--- src/rtl/bats_udp_feed_arbiter.sv ---
`default_nettype none
// ============================================================================
// bats_udp_feed_arbiter : packet-granular round-robin mux of two UDP word feeds
// onto one BATS parser input, with start-up/abort parser reset sequencing.
// Revision 1.0
// ============================================================================
module bats_udp_feed_arbiter #(
  parameter int RESET_CYCLES   = 4,
  parameter int HOLDOFF_CYCLES = 8,
  parameter int GAP_CYCLES     = 1,
  parameter int TIMEOUT_CYCLES = 255
) (
  input  logic        Clk40,
  input  logic        reset_n,
  input  logic        a_valid,
  input  logic [63:0] a_bytes,
  input  logic [7:0]  a_byte_enables,
  input  logic        a_last,
  output logic        a_ready,
  input  logic        b_valid,
  input  logic [63:0] b_bytes,
  input  logic [7:0]  b_byte_enables,
  input  logic        b_last,
  output logic        b_ready,
  input  logic        parser_ready,
  output logic [63:0] parser_bytes,
  output logic [7:0]  parser_byte_enables,
  output logic        parser_data_valid,
  output logic        parser_reset,
  output logic [31:0] pkt_count,
  output logic [15:0] abort_count,
  output logic        be_error,
  output logic        grant_b
);

  typedef enum logic [2:0] {
    S_INIT_RST = 3'd0,
    S_HOLDOFF  = 3'd1,
    S_IDLE     = 3'd2,
    S_STREAM   = 3'd3,
    S_GAP      = 3'd4,
    S_ABORT    = 3'd5
  } state_t;

  state_t      state_q, state_d;
  logic [7:0]  phase_q, phase_d;
  logic [7:0]  stall_q, stall_d;
  logic        grant_b_q, grant_b_d;
  logic        drain_q, drain_d;
  logic        dv_q, dv_d;
  logic [63:0] bytes_q, bytes_d;
  logic [7:0]  be_q, be_d;
  logic [31:0] pkt_q, pkt_d;
  logic [15:0] abort_q, abort_d;
  logic        be_err_q, be_err_d;

  logic        sel_valid, sel_last, stage_free, src_ready, accept, fwd, be_ok;
  logic [63:0] sel_bytes;
  logic [7:0]  sel_be, sel_be_n;

  always_comb begin
    sel_valid  = grant_b_q ? b_valid        : a_valid;
    sel_last   = grant_b_q ? b_last         : a_last;
    sel_bytes  = grant_b_q ? b_bytes        : a_bytes;
    sel_be     = grant_b_q ? b_byte_enables : a_byte_enables;
    sel_be_n   = ~sel_be;
    stage_free = !dv_q || parser_ready;
    // While draining an aborted packet the source is sunk regardless of state.
    src_ready  = ((state_q == S_STREAM) && stage_free) || drain_q;
    accept     = sel_valid && src_ready;
    fwd        = accept && (state_q == S_STREAM);
    // Last word: inverted enables must be a run of ones from bit 0.
    be_ok      = sel_last ? ((sel_be != 8'h00) && ((sel_be_n & (sel_be_n + 8'd1)) == 8'h00))
                          : (sel_be == 8'hFF);
  end

  always_comb begin
    state_d   = state_q;
    phase_d   = phase_q;
    stall_d   = stall_q;
    grant_b_d = grant_b_q;
    drain_d   = drain_q;
    dv_d      = dv_q;
    bytes_d   = bytes_q;
    be_d      = be_q;
    pkt_d     = pkt_q;
    abort_d   = abort_q;
    be_err_d  = be_err_q;

    if (fwd) begin
      dv_d    = 1'b1;
      bytes_d = sel_bytes;
      be_d    = sel_be;
      if (!be_ok) be_err_d = 1'b1;
    end else if (parser_ready) begin
      dv_d = 1'b0;
    end

    if (drain_q && accept && sel_last) drain_d = 1'b0;

    case (state_q)
      S_INIT_RST: begin
        dv_d = 1'b0;
        if (phase_q == 8'(RESET_CYCLES - 1)) begin
          phase_d = 8'd0;
          state_d = S_HOLDOFF;
        end else begin
          phase_d = phase_q + 8'd1;
        end
      end
      S_HOLDOFF: begin
        if (phase_q == 8'(HOLDOFF_CYCLES - 1)) begin
          phase_d = 8'd0;
          state_d = S_IDLE;
        end else begin
          phase_d = phase_q + 8'd1;
        end
      end
      S_IDLE: begin
        phase_d = 8'd0;
        stall_d = 8'd0;
        if (!drain_q && (a_valid || b_valid)) begin
          grant_b_d = (a_valid && b_valid) ? !grant_b_q : b_valid;
          state_d   = S_STREAM;
        end
      end
      S_STREAM: begin
        if (fwd) begin
          stall_d = 8'd0;
          if (sel_last) begin
            pkt_d   = pkt_q + 32'd1;
            state_d = S_GAP;
          end
        end else if (!sel_valid && stage_free) begin
          // Only source-side silence counts; parser backpressure does not.
          if (stall_q == 8'(TIMEOUT_CYCLES - 1)) begin
            state_d = S_ABORT;
            drain_d = 1'b1;
          end else begin
            stall_d = stall_q + 8'd1;
          end
        end
      end
      S_GAP: begin
        if (!dv_q) begin
          if (phase_q == 8'(GAP_CYCLES - 1)) begin
            phase_d = 8'd0;
            state_d = S_IDLE;
          end else begin
            phase_d = phase_q + 8'd1;
          end
        end
      end
      S_ABORT: begin
        dv_d    = 1'b0;
        phase_d = 8'd0;
        if (abort_q != 16'hFFFF) abort_d = abort_q + 16'd1;
        state_d = S_INIT_RST;
      end
      default: state_d = S_INIT_RST;
    endcase
  end

  always_ff @(posedge Clk40 or negedge reset_n) begin
    if (!reset_n) begin
      state_q   <= S_INIT_RST;
      phase_q   <= 8'd0;
      stall_q   <= 8'd0;
      grant_b_q <= 1'b1;
      drain_q   <= 1'b0;
      dv_q      <= 1'b0;
      bytes_q   <= 64'd0;
      be_q      <= 8'd0;
      pkt_q     <= 32'd0;
      abort_q   <= 16'd0;
      be_err_q  <= 1'b0;
    end else begin
      state_q   <= state_d;
      phase_q   <= phase_d;
      stall_q   <= stall_d;
      grant_b_q <= grant_b_d;
      drain_q   <= drain_d;
      dv_q      <= dv_d;
      bytes_q   <= bytes_d;
      be_q      <= be_d;
      pkt_q     <= pkt_d;
      abort_q   <= abort_d;
      be_err_q  <= be_err_d;
    end
  end

  assign a_ready             = src_ready && !grant_b_q;
  assign b_ready             = src_ready && grant_b_q;
  assign parser_bytes        = bytes_q;
  assign parser_byte_enables = be_q;
  assign parser_data_valid   = dv_q;
  assign parser_reset        = (state_q == S_INIT_RST);
  assign pkt_count           = pkt_q;
  assign abort_count         = abort_q;
  assign be_error            = be_err_q;
  assign grant_b             = grant_b_q;

endmodule
`default_nettype wire

--- config.mk ---
export PLATFORM = ihp-sg13g2
export DESIGN_NAME = bats_udp_feed_arbiter
export DESIGN_NICKNAME = d
export VERILOG_FILES = /design/src/rtl/bats_udp_feed_arbiter.sv
export SDC_FILE = /design/constraint.sdc
export NUM_CORES = 1
export LEC_CHECK = 0
export ABC_CLOCK_PERIOD_IN_PS = 3400
export BUFFER_PORTS_ARGS = -buffer_cell sg13g2_buf_2
export CAP_MARGIN = 40
export CORE_ASPECT_RATIO = 0.7
export CORE_MARGIN = 20
export CORE_UTILIZATION = 50
export CTS_CLUSTER_SIZE = 5
export DETAILED_ROUTE_END_ITERATION = 10
export GPL_ROUTABILITY_DRIVEN = 0
export PLACE_DENSITY = 0.77
export SLEW_MARGIN = 40
export SYNTH_ARGS = -nofsm -noshare
export SYNTH_HDL_FRONTEND = slang
export SYNTH_SLANG_ARGS = --single-unit
--- constraint.sdc ---
create_clock -name Clk40 -period 3.4 [get_ports Clk40]
set_input_delay 0.68 -clock Clk40 [delete_from_list [all_inputs] [get_ports Clk40]]
set_output_delay 0.68 -clock Clk40 [all_outputs]
set_load 0.05 [all_outputs]
Yosys cells after proc, flatten, opt, wreduce, memory -nomap -nowiden. Index checks and enable logic that the tools add are counted.

Register bits after elaboration: 143. Input port bits: 151. Word-level logic and storage cells: 105.

$add $sub $neg: 5. Equal/unequal tests: 19. Mux-type cells: 33. Bitwise operators: 3. Reduce and logical (&&, ||, !) cells: 34.

Operators with widths (number): $mux W64 (1); $mux W8 (8); $add A32 B1 Y32 const B (1); $pmux W8 S4 (1); $mux W3 (9); $add A8 B1 Y8 const B (3); $add A16 B1 Y16 const B (1); $eq A8 B8 Y1 const B (2); $logic_not A8 Y1 (2); $ne A16 B16 Y1 const B (1); $pmux W8 S2 (1); $pmux W3 S5 (1); $mux W1 (12); $logic_and A1 B1 Y1 (11); $and A8 B8 Y8 (1); $eq A8 B2 Y1 const B (1); $eq A8 B3 Y1 const B (1); $ne A2 B2 Y1 const B (4); $not A8 Y8 (1); $reduce_and A2 Y1 (4); $reduce_and A8 Y1 (1); $reduce_bool A8 Y1 (1); $eq A3 B2 Y1 const B (2); $eq A3 B3 Y1 const B (2); other kinds (13) (22).

Depth between registers and ports, before layout. Gate-level depths: netlist (run 1).

Word-level depth: 12. Gate-level depth with buffers: 10.

Worst setup path before layout (run 1). No wires, ideal clock.

Path kind: input to output. Start point: input parser_ready. End point: output a_ready. Data arrival time: 1.164 ns. Slack: 1.556 ns. Cell stages on the path: 3. Cell sequence: nand2b_1 a21oi_1 nor2_1.

Cells in the longest elaborated chain, start to end: 4.

Ends and longest elaborated chain: start, declared (line 25) `input logic parser_ready,`; $logic_or A1 B1 Y1 (line 67) `stage_free = !dv_q || parser_ready;`; $logic_and A1 B1 Y1 (line 69) `src_ready = ((state_q == S_STREAM) && stage_free) || drain_q;`; $logic_or A1 B1 Y1 (line 69); $logic_and A1 B1 Y1 (line 192) `assign a_ready = src_ready && !grant_b_q;`; end, declared (line 19) `output logic a_ready,`.

Every way passes these cells.

Worst setup path in the final report (run 1).
Start point: input b_valid. End point: register pkt_q[28], in the netlist pkt_count[28].

Cells in the longest elaborated chain, start to end: 4.

Ends and longest elaborated chain: start, declared (line 20) `input logic b_valid,`; $mux W1 (line 62) `sel_valid = grant_b_q ? b_valid : a_valid;`; $logic_and A1 B1 Y1 (line 70) `accept = sel_valid && src_ready;`; $logic_and A1 B1 Y1 (line 71) `fwd = accept && (state_q == S_STREAM);`; $reduce_and A3 Y1 (no source line); end signal, assigned (line 186) `pkt_q <= pkt_d;`; end, declared (line 53) `logic [31:0] pkt_q, pkt_d;`.

Every way passes these cells. A chain may end at the register's enable or synchronous reset.

==> results of run 1 <==
-- cells in the final DEF, fill, tap and decap left out, drive strengths merged, types with 9 or more instances in the layout --
master	Yosys	routed
buf	53	405
dfrbpq	143	143
nand2	118	118
o21ai	108	108
a21oi	90	90
and2	82	82
xnor2	31	31
inv	11	26
nor2	26	26
nand3	21	21
nand4	18	18
xor2	14	14
nand2b	11	11
and4	11	11
nor3	9	9
nor2b	9	9
-- path summary, 6_finish.rpt --
kind                                               startpoint                            endpoint
setup / recovery                                      b_valid           pkt_count[28]$_DFFE_PN0P_
hold / removal             parser_byte_enables[3]$_DFFE_PN0P_  parser_byte_enables[3]$_DFFE_PN0P_
setup reg to reg                       state_q[0]$_DFFE_PN0P_           pkt_count[28]$_DFFE_PN0P_
hold reg to reg            parser_byte_enables[3]$_DFFE_PN0P_  parser_byte_enables[3]$_DFFE_PN0P_
max in group asynchronous                             reset_n         parser_bytes[3]$_DFFE_PN0P_
min in group asynchronous                             reset_n           pkt_count[26]$_DFFE_PN0P_
-- layout make-up --
type / instances / area share, %
Inverter: 11 / 0.3456
Clock inverter: 15 / 0.4712
Timing Repair Buffer: 356 / 17.81
Sequential cell: 143 / 40.43
Multi-Input combinational cell: 589 / 32.26
Clock buffer: 49 / 8.681
-- cells in the mapped netlist (all sizes together) --
cell,instances
and4,11
a221oi,5
o21ai,108
dfrbpq,143
nor2,26
nand2,118
mux2,6
xnor2,31
a21oi,90
nor4,6
nand3b,1
nor2b,9
or2,5
nand3,21
a22oi,8
xor2,14
nor3,9
and3,6
or4,1
buf,53
nand4,18
nand2b,11
inv,11
a21o,3
and2,82
-- worst register-to-register path: cells and delay by family (launching register included) --
| kind | cells | stage delay (ns) |
|---|---|---|
| simple gates | 4 | 1.12 |
| compound gates | 1 | 0.42 |
| flops | 1 | 0.22 |
| xor+xnor | 1 | 0.11 |
-- where the power goes --
group	switching [W]	total, W	internal, W
sequential	0.000155	0.00298	0.00283
combinational	0.00142	0.00205	0.000626
clock	0.000610	0.00202	0.00141
total	0.00219	0.00705	0.00486
-- metrics by stage --
stage | std cells | setup slack (ns) | total power [W] | instance area, um2 | hold slack, ns
after CTS | 1163 | 1.326 | 0.007058 | 17330 | 0.2795
final | 1163 | 1.341 | 0.007047 | 17330 | 0.2791
after global placement | 1099 | 1.072 | 0.004993 | 15740 | 0.2668
after detailed placement | 1099 | 0.9612 | 0.005032 | 15740 | 0.2706
after floorplan | 796 | 1.556 | 0.004355 | 13110 | 0.2762
after global routing | 1163 | 1.176 | 0.007331 | 17330 | 0.2927
-- sequential cells by signal (all words and copies together), names as in the netlist --
| name | count |
|---|---|
| abort_count | 16 |
| be_error | 1 |
| drain_q | 1 |
| grant_b | 1 |
| parser_byte_enables | 8 |
| parser_bytes | 64 |
| parser_data_valid | 1 |
| phase_q | 8 |
| pkt_count | 32 |
| stall_q | 8 |
| state_q | 3 |
-- cells by family (layout without fill, tap and decap cells) --
kind of cell | count (synthesis) | in the layout | share of synthesized area [%]
muxes | 6 | 6 | 0.8306
buffers and inverters | 64 | 431 | 3.904
AOI/OAI and AO/OA | 214 | 214 | 15.21
DFF | 143 | 143 | 53.45
and+or+nand+nor | 324 | 324 | 21.62
xor gates and xnor gates | 45 | 45 | 4.984
-- layer usage --
metal   up-vias  GRT usage [%]
Metal5        -              0
Metal4        6        0.09656
Metal3      131          16.80
Metal2     3016          24.86
Metal1     3572              -
==> results list, run 1 <==
- Status: complete, but fails checks
- Violated checks: fanout limit
- Crit-path slowest cell: sg13g2_nand4_1
- When the netlist entered floorplanning its net count stood at 947.
* Routed length per placed instance: 28.19 um
* Power density cells: 406.7 nW/um2
* Count of vias placed by the detailed router: 6725
- Storage element area: 7005 um2
* Highest ir drop seen on vdd: 7.759 mV
* Instance count of the mapped netlist: 796
- WL final: 32.79 mm
- In the final routing, the length of wire on Metal2 measures 17.10 mm.
- Slowest cell delay on critical path: 0.50 ns
* Sum Neg Setup Slack: 0 ns
* Fraction of the cycle the final worst path needs: 60.57%
- Worst hold path cell count: 2
- The clock reaches the later pin of the worst-skew pair after 0.37 ns.
- Grouping stages by cell kind, the critical path spends the most delay in simple AND/OR/NAND/NOR gates.
- Setup repair after global routing left no endpoint under its margin.
- Number of clock buffers inserted by TritonCTS: 49
- The first detailed-routing pass took 4 iterations.
- Type of element capturing the critical path: flip-flop
- Pins over their slew limit: 0
- Gates resized during post-CTS repair numbered 0.
- Compared with the post-synthesis result, the final layout area differs by 32.20%.
* Post-CTS setup buffers: 0
- Type of the tightest min-delay check: reg -> reg
- The number of buffers and inverters on the critical path is 1.
- The repair_antennas step left the layout with diodes totalling 0.
- Of all nets on the critical path, the largest fanout is 6.
- The worst register-to-register path has a setup slack of 1.42 ns.
* Achievable Freq: 485.6 MHz
* Reg clk slew, reported paths: 0.03 ns
* Layout fillers: 1238
- The die is 233.5 um wide.
- From bottom edge to top edge, the die measures 175.5 um.
- Mapped Avg Cell Area: 16.47 um2
- Summed over all nets, the half-perimeter wirelength after detailed placement is 26.61 mm.
- Number of nets in the layout: 1301
* Metal4 layer wire length in the routed design: 855 um
- Routed via count divided by cell count: 5.782
* Worst Path Arrival: 2.31 ns
- The routed design could run at a clock period as short as 2.059 ns.
* TritonCTS clock tree: built
* Number of warning messages in the yosys log: 1
- Across the routed clock network, the largest skew measured is 0.006484 ns.
- Biggest area consumer among synthesized cells: sg13g2_dfrbpq_1
- Wire length on Metal3: 14.81 mm
- In the routed design, unresolved DRC markers number 0.
* Leakage dissipation: 640.1 nW
- Number of distinct standard cells referenced by the synthesized netlist: 31
- Clock tree synthesis found a total of 143 sinks.
- The clock passes through at most 3 buffers.
- Maximum number of pins on one net before global-route repair: 17
- For this run the aggregate overflow at the end of global routing stands at 0.
- Synthesis inferred 143 register bits.
- Iter 0 DRT Violations: 359
* CTS H-Tree Depth: 5
- Cells with a size suffix above 1 make up 28.37% of the layout.
- GRT Resource Usage Total: 10.22%
* WP depth: 7
- Critical path required time: 3.65 ns
- The first global-routing pass estimated 48.62 mm of wire.
- Final-report setup violation count: 0
- After synthesis, the largest area contributor takes up 53.45% of total cell area.
- The highest layer touched by signal routing is Metal5.
- The critical path in this run is classified as in -> reg.
- Max-fanout violation count: 1
* Slew @ Worst Pin: 0.5250 ns
- Cells fill 67.87% of the core in the end.
- Worst Reg2Reg Path Length in Cells: 6
* Max-capacitance violation count: 0
- The number of global-route vias before repair came to 6880.
- Hold_buf cts: 0
* Tap cells: 0
- By area the synthesized netlist is led by sg13g2_dfrbpq_1 (53%), sg13g2_o21ai_1 (7.5%), sg13g2_nand2_1 (6.5%), sg13g2_a21oi_1 (6.2%), sg13g2_and2_1 (5.7%).
* Number of hold violations in the final report: 0
- Seq/Total Area, Yosys: 53.45%
* Max-Slew Margin vs Limit: 79.06%
- Antenna Violating Nets Remaining: 0
- Number of primary I/O pins: 277
- Core Box Area: 25530 um2
- Buffers on Ports: 276
- Total area of multi-input combinational cells: 5590 um2
* Antenna violations before repair: 0
* Kind of start point of the critical path: primary input
- The tree is rooted in a sg13g2_buf_8.
- Row Count: 35
* Mapped Area: 13110 um2
- Critical path cell sequence: buf_2 -> nand2b_1 -> a221oi_1 -> nand4_1 -> nor2_1 -> nand3_1 -> xnor2_1
* Initial core utilization: 51.34%
- Floorplan die area: 40970 um2
No activity file was read; power rests on OpenSTA's default activity.
==> inputs of run 2 (changes only) <==
--- a/config.mk
+++ b/config.mk
@@ -5,7 +5,8 @@
 export SDC_FILE = /design/constraint.sdc
 export NUM_CORES = 1
 export LEC_CHECK = 0
-export ABC_CLOCK_PERIOD_IN_PS = 3400
+export ABC_AREA = 1
+export ABC_CLOCK_PERIOD_IN_PS = 2000
 export BUFFER_PORTS_ARGS = -buffer_cell sg13g2_buf_2
 export CAP_MARGIN = 40
 export CORE_ASPECT_RATIO = 0.7
@@ -14,7 +15,7 @@
 export CTS_CLUSTER_SIZE = 5
 export DETAILED_ROUTE_END_ITERATION = 10
 export GPL_ROUTABILITY_DRIVEN = 0
-export PLACE_DENSITY = 0.77
+export PLACE_DENSITY = 0.78
 export SLEW_MARGIN = 40
 export SYNTH_ARGS = -nofsm -noshare
 export SYNTH_HDL_FRONTEND = slang
==> constraint.sdc (replaced) <==
create_clock -name Clk40 -period 2 [get_ports Clk40]
set_input_delay 0.4 -clock Clk40 [delete_from_list [all_inputs] [get_ports Clk40]]
set_output_delay 0.4 -clock Clk40 [all_outputs]
set_load 0.05 [all_outputs]
==> run 2 against run 1 <==
- the flow still finishes with violations (fanout limit)
- critical path type is now reg -> reg
- highest routed layer unchanged
- hold slack got worse by 0.017 ns
- total power increased by 86%
- worst setup slack got worse by 1.1 ns
- design area decreased by 1.4%
- utilization increased by 2.3 points
==> results list, run 2 <==
* Max-fanout violation count: 1 (unchanged)
- The final reports fail on fanout limit.
- Among all flip-flop cells after synthesis, the most frequent one is sg13g2_dfrbpq_1.
- The total power consumption of the routed design is 0.01308 W (+86%).
- Area fraction in and, or, nand and nor cells after synthesis: 21.11% (-0.51 points)
* CTS H-Tree Depth: 5 (unchanged)
- The initial antenna violation count came to 0 (unchanged).
* Type of element capturing the critical path: flip-flop
- The fraction of synthesized cell area taken by the top area cell type was 55.33% (+1.9 points).
- In the post-synthesis netlist, the biggest area contributors are sg13g2_dfrbpq_1 (55%), sg13g2_o21ai_1 (11%), sg13g2_nand2_1 (6.9%), sg13g2_nand2b_1 (5.7%), sg13g2_inv_1 (2.9%).
- Post-CTS setup buffers: 0 (unchanged)
- Commonest non-fill, non-tap cell in the layout: sg13g2_buf_2
* Commonest cells after routing, fill and taps aside: sg13g2_buf_2 (277), sg13g2_o21ai_1 (156), sg13g2_dfrbpq_1 (143)
- Count of vias placed by the detailed router: 6555 (-2.5%)
* Area fraction in compound gates after synthesis: 14.04% (-1.2 points)
- Total iterations of the first detailed-routing run: 4 (unchanged)
- Number of flip-flops in the largest register: 64 (unchanged)
- Number of primary I/O pins: 277 (unchanged)
- Sum Neg Setup Slack: 0 ns (unchanged)
* Detailed placer's ending HPWL: 24.73 mm (-7.1%)
- The clock slew seen by the registers of the worst setup and hold paths came to 0.03 ns (about the same).
- Storage element area: 7005 um2 (unchanged)
- The number of design-rule violations left by the first detailed-router iteration was 298 (-17%).
* Dominant cell by count in the synthesized netlist: sg13g2_o21ai_1
- The sum of Metal3 wire segment lengths after detailed routing came to 13.95 mm (-5.8%).
- The cell area after layout came to 17090 um2 (-1.4%).
- The multi-input combinational cell area is 4937 um2 (-12%).
* Kind of start point of the critical path: flip-flop
- The hold violation total from the final report was 0 (unchanged).
- Achievable Freq: 554.0 MHz
- The post-cts gate resize count is 0 (unchanged).
- Setup repair after global routing left no endpoint under its margin.
- Power density cells: 765.4 nW/um2 (+88%)
- The area share of xor/xnor cells in the synthesized design came to 3.554% (-1.4 points).
* Maximum number of pins on one net before global-route repair: 17 (unchanged)
* Final Core Density: 70.13% (+2.3 points)
- Mapped Area: 12660 um2 (-3.4%)
- Syn nets: 948 (+0.11%)
- The placeable core region is 24370 um2 (-4.5%).
* Ant diodes: 0 (unchanged)
- The tap cell count came to 0 (unchanged).
- Instance count of the mapped netlist: 797 (+0.13%)
* DRT Metal2 WL: 16.46 mm (-3.7%)
- The required time at the worst-slack endpoint was 2.24 ns (-1.41 ns).
- Category of the most critical setup path: reg -> reg
* Max-Slew Margin vs Limit: 86.88% (+7.8 points)
- The part of the Yosys area used for sequential elements was 55.33% (+1.9 points).
* Number of warning messages in the yosys log: 1 (unchanged)
- The vertical die dimension was 173.1 um (-1.3%).
* Routed via count divided by cell count: 5.508 (-4.7%)
* Number of nets in the layout: 1328 (+2.1%)
- Hold_buf cts: 0 (unchanged)
- Fraction of the cycle the final worst path needs: 90.25%
- Die width: 230.2 um (-1.4%)
* Number of clock buffers inserted by TritonCTS: 49 (unchanged)
- Biggest area consumer among synthesized cells: sg13g2_dfrbpq_1
- Number of standard cells in the final layout excluding fillers: 1190 (+2.3%)
- The standard-cell row count is 34 (-2.9%).
- Post-Place Cell Area: 15500 um2 (-1.5%)
- The post-detailed-routing wire length was 30.70 mm (-6.4%).
* FF+latch count, synth: 143 (unchanged)
* Highest ir drop seen on vdd: 10.95 mV (+41%)
- Max-capacitance violation count: 0 (unchanged)
- Pins over their slew limit: 0 (unchanged)
- The routed wirelength normalized by instance count was 25.80 um (-8.5%).
- The min-delay analysis places its worst path in the category in -> reg.
- The fraction of layout instances using a drive strength above 1 is 28.15% (-0.22 points).
- Ranked by instance count, the synthesized netlist is headed by sg13g2_o21ai_1 (156), sg13g2_dfrbpq_1 (143), sg13g2_nand2_1 (121).
- The remaining antenna violation count after routing was 0 (unchanged).
- The number of global-route vias before repair is 6739 (-2.0%).
- Global-route wire length before repair: 45.79 mm (-5.8%)
- The static power due to leakage is 581.1 nW (-9.2%).
- Subtracting the final worst setup slack from the clock period gives 1.805 ns.
* TritonCTS clock tree: built
* Mapped Avg Cell Area: 15.89 um2 (-3.5%)
- Dominant combinational cell family by area after synthesis: simple AND/OR/NAND/NOR gates
- Clock net sink count: 143 (unchanged)
- GRT Resource Usage Total: 9.952% (-0.27 points)
* Maximum net fanout on the critical path: 7 (+1)
* Slew @ Worst Pin: 0.3290 ns (-0.1960 ns)
* Metal4 layer wire length in the routed design: 277 um (-68%)
- The maximum root-to-sink buffer count is 3 (unchanged).
- Remaining Overflow, GRT: 0 (unchanged)
* Clock Latency Late Sink: 0.36 ns (about the same)
- Number of instances in the placed design: 1126 (+2.5%)
- Initial core utilization: 51.96% (+0.62 points)
- The final-report setup violation count came to 0 (unchanged).
- The final setup skew came to 0.007888 ns (+0.001404 ns).
* Buffers on Ports: 276 (unchanged)
- Number of distinct standard cells referenced by the synthesized netlist: 30 (-3.2%)
* Worst Path Arrival: 2.04 ns (-0.27 ns)
- Remaining routing DRC violations: 0 (unchanged)
- Master cell of the clock root buffer: sg13g2_buf_8
* Layout fillers: 1165 (-5.9%)
- Mux share of post-synthesis cell area: 0.2866% (-0.54 points)
* Area growth from synthesis to layout: 34.98%
- Floorplan die area: 39850 um2 (-2.7%)
- Status: complete, but fails checks
run 2: cell families after synthesis:
group,Yosys count
AO/OA/AOI/OAI,193
XOR/XNOR,31
buffers and inverters,108
flip-flops,143
multiplexers,2
AND/OR/NAND/NOR,320
run 2: per-layer routing:
| layer | vias up | share of wire [%] | GRT usage [%] |
|---|---|---|---|
| Metal5 | - | 0.0065 | 0 |
| Metal4 | 2 | 0.90 | 0 |
| Metal3 | 73 | 45 | 16.91 |
| Metal2 | 2964 | 54 | 23.45 |
| Metal1 | 3516 | - | - |
run 2: through the flow:
step	hold WS, ns	setup slack (ns)
CTS	0.2365	0.1950
finish	0.2621	0.1950
floorplan	0.2701	0.1207
global route	0.2509	0.003229
detailed placement	0.2714	-0.01659
global placement	0.2739	0.06594
run 2: critical path, cell delays in order (launching register included):
cell and delay, ns:
sg13g2_dfrbpq_1 0.24, sg13g2_inv_4 0.07, sg13g2_nand2_1 0.04, sg13g2_nand2_1 0.06
sg13g2_nor2_1 0.07, sg13g2_nand3_1 0.10, sg13g2_buf_4 0.11, sg13g2_nor3_2 0.09
sg13g2_nand4_1 0.18, sg13g2_nor3_2 0.13, sg13g2_nand4_1 0.15, sg13g2_nor3_2 0.21
sg13g2_nand2_2 0.10, sg13g2_xnor2_1 0.11
run 2: final cells by class:
cell class	count	area share, %
multi-input cells	546	28.89
repair buffers	367	18.57
clock buffers	49	8.801
clock inverters	15	0.4778
inverters	70	2.272
flip-flops and latches	143	40.99
run 2: report_power, final:
part	internal [W]	total (W)	switching [W]
registers	0.00512	0.00545	0.000336
logic	0.00121	0.00421	0.00300
clock network	0.00239	0.00342	0.00103
run 2: path summary, 6_finish.rpt:
kind	slack (ns)	endpoint	cells after the start	start
max	0.19	pkt_count[22]$_DFFE_PN0P_	13	grant_b$_DFFE_PN1P_
min	0.26	parser_bytes[49]$_DFFE_PN0P_	3	a_bytes[49]
max reg2reg	0.19	pkt_count[22]$_DFFE_PN0P_	13	grant_b$_DFFE_PN1P_
min reg2reg	0.28	pkt_count[31]$_DFFE_PN0P_	1	pkt_count[31]$_DFFE_PN0P_
max in group asynchronous	1.12	abort_count[5]$_DFFE_PN0P_	4	reset_n
min in group asynchronous	0.44	parser_bytes[41]$_DFFE_PN0P_	2	reset_n
==> inputs of run 3 (changes only) <==
--- a/config.mk
+++ b/config.mk
@@ -12,10 +12,12 @@
 export CORE_ASPECT_RATIO = 0.7
 export CORE_MARGIN = 20
 export CORE_UTILIZATION = 50
+export CTS_BUF_LIST = sg13g2_buf_4 sg13g2_buf_8
 export CTS_CLUSTER_SIZE = 5
 export DETAILED_ROUTE_END_ITERATION = 10
 export GPL_ROUTABILITY_DRIVEN = 0
 export PLACE_DENSITY = 0.78
+export SETUP_SLACK_MARGIN = 0.5
 export SLEW_MARGIN = 40
 export SYNTH_ARGS = -nofsm -noshare
 export SYNTH_HDL_FRONTEND = slang
==> run 3 against run 2 <==
- the run still ends with fanout limit unresolved
- hold slack better by 0.014 ns
- register-to-register slack better by 0.05 ns
- combinational power up 8.6%
- first-iteration DRC count down 16%
- clock power down 20%
- non-clock buffer count up 73
- critical path depth down 1
- critical path type is now reg -> out
- largest cell class unchanged
- largest power group unchanged
==> results list, run 3 (synthesized netlist as in run 2, its figures left out) <==
- The flow ran to the end, but the final reports show violations.
- Violated checks: fanout limit
* Hold_buf cts: 0 (unchanged)
- The number of H-tree levels is 5 (unchanged).
- Row Count: 34 (unchanged)
- Fraction of the cycle the final worst path needs: 89.82% (-0.43 points)
- The clock slew seen by the registers of the worst setup and hold paths is 0.03 ns (about the same).
- The worst endpoint data arrival time came to 1.40 ns (-0.64 ns).
- Routed length per placed instance: 25.83 um (+0.13%)
* CP dominant cell by count: sg13g2_buf_1
- The static power due to leakage came to 546.5 nW (-6.0%).
- The via count is 6936 (+5.8%).
- Global-route wire length before repair: 47.25 mm (+3.2%)
* Fraction of final layout cells with drive strength greater than 1: 35.63% (+7.5 points)
- In the layout the commonest cells are sg13g2_buf_2 (304), sg13g2_o21ai_1 (156), sg13g2_dfrbpq_1 (136).
* Achievable Freq: 556.6 MHz (+0.48%)
* Clock net sink count: 143 (unchanged)
- The required time at the worst-slack endpoint is 1.60 ns (-0.64 ns).
* Antenna Violating Nets Remaining: 0 (unchanged)
- Max-capacitance violation count: 0 (unchanged)
- Remaining Overflow, GRT: 0 (unchanged)
* Worst Skew: 0.006613 ns (-0.001275 ns)
- Power density cells: 715.4 nW/um2 (-6.5%)
- Floorplan die area: 39850 um2 (unchanged)
- Max-fanout violation count: 1 (unchanged)
- Storage element area: 7018 um2 (+0.18%)
- TritonCTS built the clock tree.
- The total buffers and inverters traversed by the critical path came to 8 (+6).
* Post-route design area: 17860 um2 (+4.5%)
* Category of the most critical setup path: reg -> out
* Post-Place Cell Area: 15550 um2 (+0.28%)
- Tap cells: 0 (unchanged)
- The I/O pin total is 277 (unchanged).
- Relative to the synthesized area, the layout overhead comes to 41.06%.
- The final number of max-transition violations was 0 (unchanged).
- The worst hold path belongs to the class reg -> reg.
* Slowest cell delay on critical path: 0.19 ns (-0.05 ns)
- The mean number of vias per cell is 5.492 (-0.30%).
- Final-report setup violation count: 0 (unchanged)
- The library cell used most frequently in the layout, excluding fill and tap cells, is sg13g2_buf_2.
- The worst setup path is launched from a flip-flop.
- Number of hold violations in the final report: 0 (unchanged)
* Number of clock buffers inserted by TritonCTS: 49 (unchanged)
- Iter 0 DRT Violations: 251 (-16%)
- The vertical die dimension was 173.1 um (unchanged).
- The initial standard-cell utilization of the core came to 51.96% (unchanged).
- The largest fanout on the critical path is 4 (-3).
- The placeable core region came to 24370 um2 (unchanged).
- The clock latency on the worst-skew pair is 0.30 ns (-0.06 ns).
- The post-detailed-routing wire length is 32.62 mm (+6.3%).
- The critical path goes through inv_4 -> nand3_1 -> buf_1 -> buf_1 -> buf_1 -> buf_1 -> buf_2 -> buf_8 -> nor2_2 -> nor2_2 -> nor2_2 -> buf_8.
* RSZ-0062 raised after global routing: yes
* Crit-path slowest cell: sg13g2_dfrbpq_2
* Type of element capturing the critical path: primary output
* Buffers on Ports: 276 (unchanged)
* Final Critical Period: 1.796 ns (-0.008546 ns)
- The remaining routing DRC violations was 0 (unchanged).
- Among cell families on the critical path, the largest total delay comes from buffers and inverters.
* Highest ir drop seen on vdd: 12.78 mV (+17%)
- The global router's overall resource usage came to 10.25% (+0.30 points).
* Detailed placer's ending HPWL: 24.83 mm (+0.41%)
- The remaining max-slew budget at the tightest pin came to 89.13% (+2.3 points).
- The cell sitting at the root of the clock tree is a sg13g2_buf_8.
* Antenna violations before repair: 0 (unchanged)
* Number of nets in the layout: 1401 (+5.5%)
* Slew @ Worst Pin: 0.2726 ns (-0.05645 ns)
* Layout fillers: 1104 (-5.2%)
- Total area of multi-input combinational cells: 5178 um2 (+4.9%)
* Number of flip-flops in the largest register: 64 (unchanged)
- Via count of the first global-routing pass: 6997 (+3.8%)
* Ant diodes: 0 (unchanged)
* Clock buffer depth: 3 (unchanged)
* Total iterations of the first detailed-routing run: 4 (unchanged)
- The largest net degree at the start of global routing came to 17 (unchanged).
* Die width: 230.2 um (unchanged)
* Minimum hold slack: 0.2757 ns (+0.01366 ns)
[run 3: cell type report]
type / count / share of cell area (%)
clock buffer: 49 / 6.472
clock inverter: 15 / 0.4572
inverter: 70 / 2.428
multi-input combinational: 546 / 29.00
sequential: 143 / 39.30
timing repair buffer: 440 / 22.35
[run 3: repair_timing]
action | CTS | global route
pin swaps | 15 | 32
resized for setup | 36 | 81
endpoints found under the setup margin | 67 | 112
setup buffers | 38 | 38
[run 3: routing by layer]
metal	up-vias	wire length [um]	global-route usage, %
Metal1	3657	-	-
Metal2	3142	17720	24.63
Metal3	135	14150	16.99
Metal4	2	756	0.04303
Metal5	-	0	0
[run 3: per-stage QoR]
step | setup TNS, ns | power [W] | setup slack [ns] | instances | util, %
after CTS | 0 | 0.01254 | 0.2684 | 1225 | 70.71
after global placement | 0 | 0.009579 | 0.02358 | 1123 | 63.80
after floorplan | 0 | 0.008272 | 0.1656 | 797 | -
final | 0 | 0.01278 | 0.2035 | 1263 | 73.29
after global routing | 0 | 0.01335 | 0.08180 | 1263 | 73.29
after detailed placement | -0.03921 | 0.009665 | -0.02115 | 1123 | 63.80
[run 3: where the power goes]
part | internal (W) | switching [W]
Sequential | 0.00513 | 0.000336
Clock | 0.00181 | 0.000934
Combinational | 0.00145 | 0.00312
Total | 0.00839 | 0.00439
[run 3: path summary, 6_finish.rpt]
path / cells past startpoint / start / slack [ns] / end
worst max register to register: 15 / state_q[2]$_DFFE_PN0P_ / 0.24 / pkt_count[16]$_DFFE_PN0P_
worst min register to register: 1 / pkt_count[31]$_DFFE_PN0P_ / 0.28 / pkt_count[31]$_DFFE_PN0P_
max in group asynchronous: 4 / reset_n / 1.06 / parser_bytes[8]$_DFFE_PN0P_
worst min-delay path: 1 / pkt_count[31]$_DFFE_PN0P_ / 0.28 / pkt_count[31]$_DFFE_PN0P_
worst max-delay path: 12 / state_q[2]$_DFFE_PN0P_ / 0.20 / b_ready
min in group asynchronous: 2 / reset_n / 0.49 / pkt_count[15]$_DFFE_PN0P_
